--- src/rtl/hazard_ctrl.sv ---
// Hazard controller for the five-stage RV32 pipeline.
// It shadows EX/MEM/WB destinations and derives forwarding selects, load-use stalls and branch flushes.
module hazard_ctrl #(
  parameter int CNT_W = 16
) (
  input  logic             clk,
  input  logic             rst,
  input  logic             id_valid,
  input  logic [4:0]       id_rs1,
  input  logic [4:0]       id_rs2,
  input  logic             id_rr1,
  input  logic             id_rr2,
  input  logic [4:0]       id_rd,
  input  logic             id_reg_wen,
  input  logic [1:0]       id_wb_sel,
  input  logic             ex_br_taken,
  output logic             stall_pc,
  output logic             stall_ifid,
  output logic             flush_ifid,
  output logic             bubble_idex,
  output logic [1:0]       fwd_a,
  output logic [1:0]       fwd_b,
  output logic [CNT_W-1:0] stall_cnt,
  output logic [CNT_W-1:0] flush_cnt
);

  localparam logic [1:0] WB_DM = 2'd1;

  typedef struct packed {
    logic       valid;
    logic [4:0] rd;
    logic       wen;
    logic [1:0] wb_sel;
  } stage_t;

  stage_t ex_q, mem_q, wb_q;
  logic   lu;

  function automatic logic writes(stage_t s, logic [4:0] r);
    return s.valid & s.wen & (s.rd != 5'd0) & (s.rd == r);
  endfunction

  // A load in EX cannot forward yet; that case is covered by the stall.
  function automatic logic [1:0] fwd_sel(logic rr, logic [4:0] rs,
                                         stage_t ex, stage_t mem, stage_t wb);
    if (!rr || rs == 5'd0) return 2'd0;
    if (writes(ex, rs))    return (ex.wb_sel == WB_DM) ? 2'd0 : 2'd1;
    if (writes(mem, rs))   return 2'd2;
    if (writes(wb, rs))    return 2'd3;
    return 2'd0;
  endfunction

  assign lu = id_valid & (ex_q.wb_sel == WB_DM) &
              ((id_rr1 & writes(ex_q, id_rs1)) | (id_rr2 & writes(ex_q, id_rs2)));

  always_comb begin
    stall_pc    = 1'b0;
    stall_ifid  = 1'b0;
    flush_ifid  = 1'b0;
    bubble_idex = 1'b0;
    fwd_a       = 2'd0;
    fwd_b       = 2'd0;
    if (!rst) begin
      if (ex_br_taken) begin
        flush_ifid  = 1'b1;
        bubble_idex = 1'b1;
      end else if (lu) begin
        stall_pc    = 1'b1;
        stall_ifid  = 1'b1;
        bubble_idex = 1'b1;
      end
      if (!lu) begin
        fwd_a = fwd_sel(id_rr1, id_rs1, ex_q, mem_q, wb_q);
        fwd_b = fwd_sel(id_rr2, id_rs2, ex_q, mem_q, wb_q);
      end
    end
  end

  always_ff @(posedge clk) begin
    if (rst) begin
      ex_q      <= '0;
      mem_q     <= '0;
      wb_q      <= '0;
      stall_cnt <= '0;
      flush_cnt <= '0;
    end else begin
      wb_q  <= mem_q;
      mem_q <= ex_q;
      ex_q  <= bubble_idex ? '0 : {id_valid, id_rd, id_reg_wen, id_wb_sel};
      if (lu && !ex_br_taken && stall_cnt != {CNT_W{1'b1}})
        stall_cnt <= stall_cnt + 1'b1;
      if (ex_br_taken && flush_cnt != {CNT_W{1'b1}})
        flush_cnt <= flush_cnt + 1'b1;
    end
  end

endmodule

--- config.mk ---
export PLATFORM = asap7
export DESIGN_NAME = hazard_ctrl
export DESIGN_NICKNAME = d
export VERILOG_FILES = /design/src/rtl/hazard_ctrl.sv
export SDC_FILE = /design/constraint.sdc
export NUM_CORES = 1
export LEC_CHECK = 0
export ABC_CLOCK_PERIOD_IN_PS = 260
export BUFFER_PORTS_ARGS = -buffer_cell BUFx3_ASAP7_75t_R
export CAP_MARGIN = 10
export CELL_PAD_IN_SITES_DETAIL_PLACEMENT = 0
export CELL_PAD_IN_SITES_GLOBAL_PLACEMENT = 1
export CORE_MARGIN = 1.5
export CORE_UTILIZATION = 45
export CORNER = BC
export CTS_BUF_LIST = BUFx4_ASAP7_75t_R
export DETAILED_ROUTE_END_ITERATION = 7
export MAX_ROUTING_LAYER = M5
export PLACE_DENSITY = 0.88
export SKIP_CTS_REPAIR_TIMING = 1
export SYNTH_ARGS = -nofsm -noshare
export SYNTH_HDL_FRONTEND = slang
export SYNTH_SLANG_ARGS = --single-unit
--- constraint.sdc ---
# times in ps, capacitances in fF
create_clock -name clk -period 260 [get_ports clk]
set_input_delay 52 -clock clk [delete_from_list [all_inputs] [get_ports clk]]
set_output_delay 52 -clock clk [all_outputs]
set_load 2 [all_outputs]
# Word-level counts from Yosys, hierarchy flattened

Cells that the tools add are included.

Bits in registers: 55
Input port bits: 24
Word-level logic and storage cells: 118

Add/subtract/negate cells: 2
Eq/ne operators: 9
Multiplexer cells: 64
Bitwise operators: 17
Reductions and logical operators: 14

Operators with widths:

| kind                                                                   | count |
|---|---|
| 1-bit two-way mux                                                      | 44 |
| 2-bit two-way mux                                                      | 20 |
| 16-bit by 1-bit adder with 16-bit output (second input constant)       | 2 |
| 16-bit inequality test (second input constant)                         | 2 |
| 5-bit equality test                                                    | 6 |
| 1-bit AND                                                              | 16 |
| 5-bit nonzero test                                                     | 3 |
| 5-bit logical NOT                                                      | 2 |
| 1-bit logical AND                                                      | 3 |
| 1-bit logical NOT                                                      | 3 |
| 2-bit by 1-bit equality test with 1-bit output (second input constant) | 1 |
| 1-bit logical OR                                                       | 2 |
| 2-bit OR reduction                                                     | 1 |
| 1-bit OR                                                               | 1 |

# Longest topological paths before layout

Word-level depth: 26
Depth in mapped cells: 9

# Least setup slack after synthesis

No wires, ideal clock.

Path type: input port to output port
From: input id_rs2[3]
To: output stall_pc
Arrival time: 205.3 ps
Slack: 2.7 ps
Cell stages on the path: 7
Buffers on the path: 1
Cells stage by stage: XOR2x2 AND3x1 AND5x1 OR2x2 AND2x2 AND3x1 BUFx2

Word-level cells in the longest chain between the ends: 8

Ends and longest elaborated chain:

| what                            | line | RTL |
|---|---|---|
| start, declared                 | 10   | `input logic [4:0] id_rs2,` |
| 5-bit equality test             | 40   | `return s.valid & s.wen & (s.rd != 5'd0) & (s.rd == r);` |
| 1-bit AND                       | 40   |  |
| 1-bit AND                       | 54   | `((id_rr1 & writes(ex_q, id_rs1)) \| (id_rr2 & writes(ex_q, id_rs2)));` |
| 1-bit OR                        | 54   |  |
| 1-bit AND                       | 53   | `assign lu = id_valid & (ex_q.wb_sel == WB_DM) &` |
| 1-bit two-way mux (3 in series) | -    |  |
| end, declared                   | 17   | `output logic stall_pc,` |

No other way between the ends.

# Worst setup path in the final report

From: register ex_q[6] (netlist bit)
To: output stall_ifid

Word-level cells in the longest chain between the ends: 9

Ends and longest elaborated chain:

| what                    | line | RTL |
|---|---|---|
| start, declared         | 36   | `stage_t ex_q, mem_q, wb_q;` |
| start signal, assigned  | 89   | `ex_q <= bubble_idex ? '0 : {id_valid, id_rd, id_reg_wen, id_wb_sel};` |
| 5-bit nonzero test      | 40   |  |
| 1-bit AND (2 in series) | 40   |  |
| 1-bit AND               | 54   |  |
| 1-bit OR (*)            | 54   |  |
| 1-bit AND (*)           | 53   |  |
| 1-bit two-way mux (*)   | 67   | `end else if (lu) begin` |
| 1-bit two-way mux (*)   | 64   | `if (ex_br_taken) begin` |
| 1-bit two-way mux (*)   | 63   | `if (!rst) begin` |
| end, declared           | 18   | `output logic stall_ifid,` |

Every way passes the cells marked *; elsewhere a longest branch is shown, timed or not.

==> results.py <==
metrics = {
    "outcome": {
        "outcome": "complete, but fails checks",
        "violations_in_the_final_reports": "negative setup slack",
    },
    "global_routing": {
        "first_pass_grt_wire_length_mm": 1.379,
        "global_route.usage.m4_pct": 2.322,
        "grtUsagem3_pct": 12.21,
        "first_global_vias": 3030,
        "grt_use_m2_pct": 14.41,
        "tot_gr_track_use_pct": 8.249,
        "grt_overflow_total": 0,
        "grt_start_max_net_pins": 22,
        "top_usage_layer": "M2",
    },
    "logic_synthesis": {
        "synth-seq-area-share_pct": 37.04,
        "synth_top_flop_cell": "DFFHQNx1",
        "syn-num-nets": 349,
        "yosysWarningCount": 1,
        "synthesis.area_per_instance_sq_um": 0.1332,
        "ys_ff_latch": 55,
        "netlist-cell-type-count": 37,
        "ys_async_sr_fraction_pct": 0,
        "syn_inst": 325,
        "mappedNetlistArea_sq_um": 43.30,
    },
    "timing": {
        "fin_crit_ps": 304.5,
        "slew_violations": 0,
        "timing.final.setup_violations": 7,
        "relSlewSlack_pct": 78.97,
        "period_share_pct": 117.1,
        "setup_total_negative_slack_ps": -298.9,
        "rsz_0062_raised_after_global_routing": "yes",
        "final.setup.worst_slack_ps": -44.54,
        "finalHoldViolCount": 0,
        "measured_slew_at_the_worst_slew_check_pin_ps": 67.31,
        "achievable-frequency_mhz": 3284,
        "worst_hold_margin_ps": 16.18,
        "clock-skew-final_ps": 3.114,
    },
    "critical_path": {
        "critical_path.endpoint_type": "output port",
        "highest_net_fanout_along_the_worst_path": 4,
        "critPathLaunchType": "flip-flop",
        "crit_slowest_cell": "DFFHQNx2",
        "path_cells": "XOR2x2 > AND3x1 > AND5x1 > OR2x2 > AND2x2 > AND3x4 > BUFx3",
        "worst-endpoint-arrival_ps": 253,
        "timing.critical_path.required_ps": 208,
        "regToRegSetupSlack_ps": 19,
        "critPathKind": "flip-flop to output port",
        "critPathMaxStageDelay_ps": 52,
    },
    "cts": {
        "ctsHtreeMaxLevel": 2,
        "tritoncts": "done",
        "tritoncts_num_sinks": 55,
        "clock_tree.buffer_depth": 2,
        "worst_skew_pair.late_latency_ps": 46,
        "clock-root-buffer": "BUFx4",
        "clkTransAtPathRegs_ps": 24,
        "cts-buffers-inserted": 5,
    },
    "place": {
        "port_buffers": 63,
        "place.gp.congestion": 0.5950,
        "place_hpwl_um": 704.3,
    },
    "floorplanning": {
        "fp.dieArea_sq_um": 164.1,
        "floorplan.io_pins": 64,
        "core_area_sq_um": 92.36,
        "initial_utilization_pct": 46.88,
        "die-height_um": 12.81,
        "std_cell_rows": 35,
        "die_width_um": 12.81,
    },
    "power_and_ir_drop": {
        "power_per_cell_area_nw_per_um2": 10710,
        "static-leakage-power_nw": 35.62,
        "post-layout-total-power_mw": 0.5681,
        "vdd_drop_max_mv": 3.502,
    },
    "final_layout": {
        "layout-drive-gt1-share_pct": 43.55,
        "area_growth_pct": 22.52,
        "nNetsFinal": 434,
        "num_antenna_cells": 0,
        "mostFrequentLayoutCell": "BUFx3",
        "highest_count_cells_in_the_layout_ignoring_fill_and_taps": "92 x BUFx3, 52 x DFFHQNx1, 40 x INVx1",
    },
    "run": {
        "drv.max_cap_violation_count": 0,
    },
    "routing": {
        "drt_iter0_markers": 64,
        "vias_per_cell": 6.337,
        "detail_route.drc_violations": 0,
        "m3_wirelength_um": 380,
        "drtPass1Iterations": 4,
        "wl_m4_um": 69,
        "route.detailed.wl_per_inst_um": 1.765,
        "via_count": 3048,
        "route.final.wire_length_um": 849,
        "ant_nets": 0,
        "m2_length_um": 362,
    },
    "worst_hold_path": {
        "hold_path.class": "primary input to flip-flop",
    },
}
[cell families after synthesis]
family / Yosys count / synth area share (%)
AO/OA/AOI/OAI: 46 / 12.36
XOR/XNOR: 33 / 12.26
buffers and inverters: 54 / 7.475
flip-flops: 55 / 37.04
AND/OR/NAND/NOR: 137 / 30.88
[sequential cells by signal, summed over array words and instances, names as in the netlist]
name	flops
ex_q	9
flush_cnt	16
mem_q	7
stall_cnt	16
wb_q	7
[synth_stat cells, types with 2 or more instances]
| cell | number | share of area (%) |
|---|---|---|
| OR3x1 | 8 | 1.6 |
| XNOR2x2 | 7 | 2.6 |
| OR5x1 | 8 | 2.2 |
| INVx1 | 40 | 4.0 |
| OR2x2 | 3 | 0.61 |
| AO22x1 | 2 | 0.61 |
| OA21x2 | 6 | 1.4 |
| AO21x1 | 11 | 2.2 |
| OA211x2 | 2 | 0.54 |
| AND3x2 | 10 | 2.4 |
| AND3x1 | 16 | 3.2 |
| NAND2x1 | 17 | 3.4 |
| DFFHQNx1 | 55 | 37 |
| AND5x1 | 8 | 2.2 |
| AND4x1 | 7 | 1.6 |
| NOR3x1 | 3 | 1.1 |
| BUFx2 | 8 | 1.3 |
| AND2x2 | 13 | 2.6 |
| NOR2x1 | 26 | 5.3 |
| AND2x4 | 3 | 1.0 |
| XOR2x2 | 25 | 9.3 |
| OAI21x1 | 10 | 2.7 |
| AOI211x1 | 4 | 1.6 |
| OR3x2 | 2 | 0.47 |
| OR4x1 | 11 | 2.6 |
| AOI21x1 | 7 | 1.9 |
| BUFx6f | 3 | 1.0 |
[through the flow]
stage,utilization (%),cells,worst slack (ps),area [sq um]
after CTS,56.99,478,-49.71,52.63
after global placement,55.91,470,-9.636,51.64
after detailed placement,55.91,470,-10.29,51.64
after floorplan,-,325,2.687,43.30
after global routing,57.44,481,-52.78,53.06
final,57.44,481,-44.54,53.06
[area by class of cell]
cell class	count	area, sq um
flip-flops and latches	55	16.08
clock buffers	5	0.5103
clock inverters	3	0.4811
multi-input cells	216	24.14
well taps	70	2.041
repair buffers	92	8.048
inverters	40	1.750
fillers	523	39.31
[path summary, 6_finish.rpt]
check,start,to,depth (start not counted)
setup / recovery,ex_q[6],stall_ifid,7
hold / removal,id_rd[4],ex_q[7],2
setup reg to reg,ex_q[6],ex_q[0],7
hold reg to reg,mem_q[8],wb_q[8],1
[routing by layer]
metal  part of all wire (%)  up-vias
M1                        -     1271
M4                      8.1       39
M2                       43     1592
M7                        0        -
M6                        0        0
M3                       45      146
M5                      4.4        0
[power by group]
part | total [mW] | internal [mW] | switching (mW) | leakage (nW)
registers | 0.327 | 0.322 | 0.00527 | 9.16
logic | 0.0743 | 0.0427 | 0.0316 | 25.9
clock network | 0.167 | 0.0553 | 0.111 | 0.589
total | 0.568 | 0.420 | 0.148 | 35.6
[worst max-delay path, delay by kind of cell, from the launching register on]
family        cells  cell delay, ps
flops             1              52
xor+xnor          1              27
simple gates      5             112
buf+inv           1              14
Note: power is estimated with default switching activity, not from simulation.
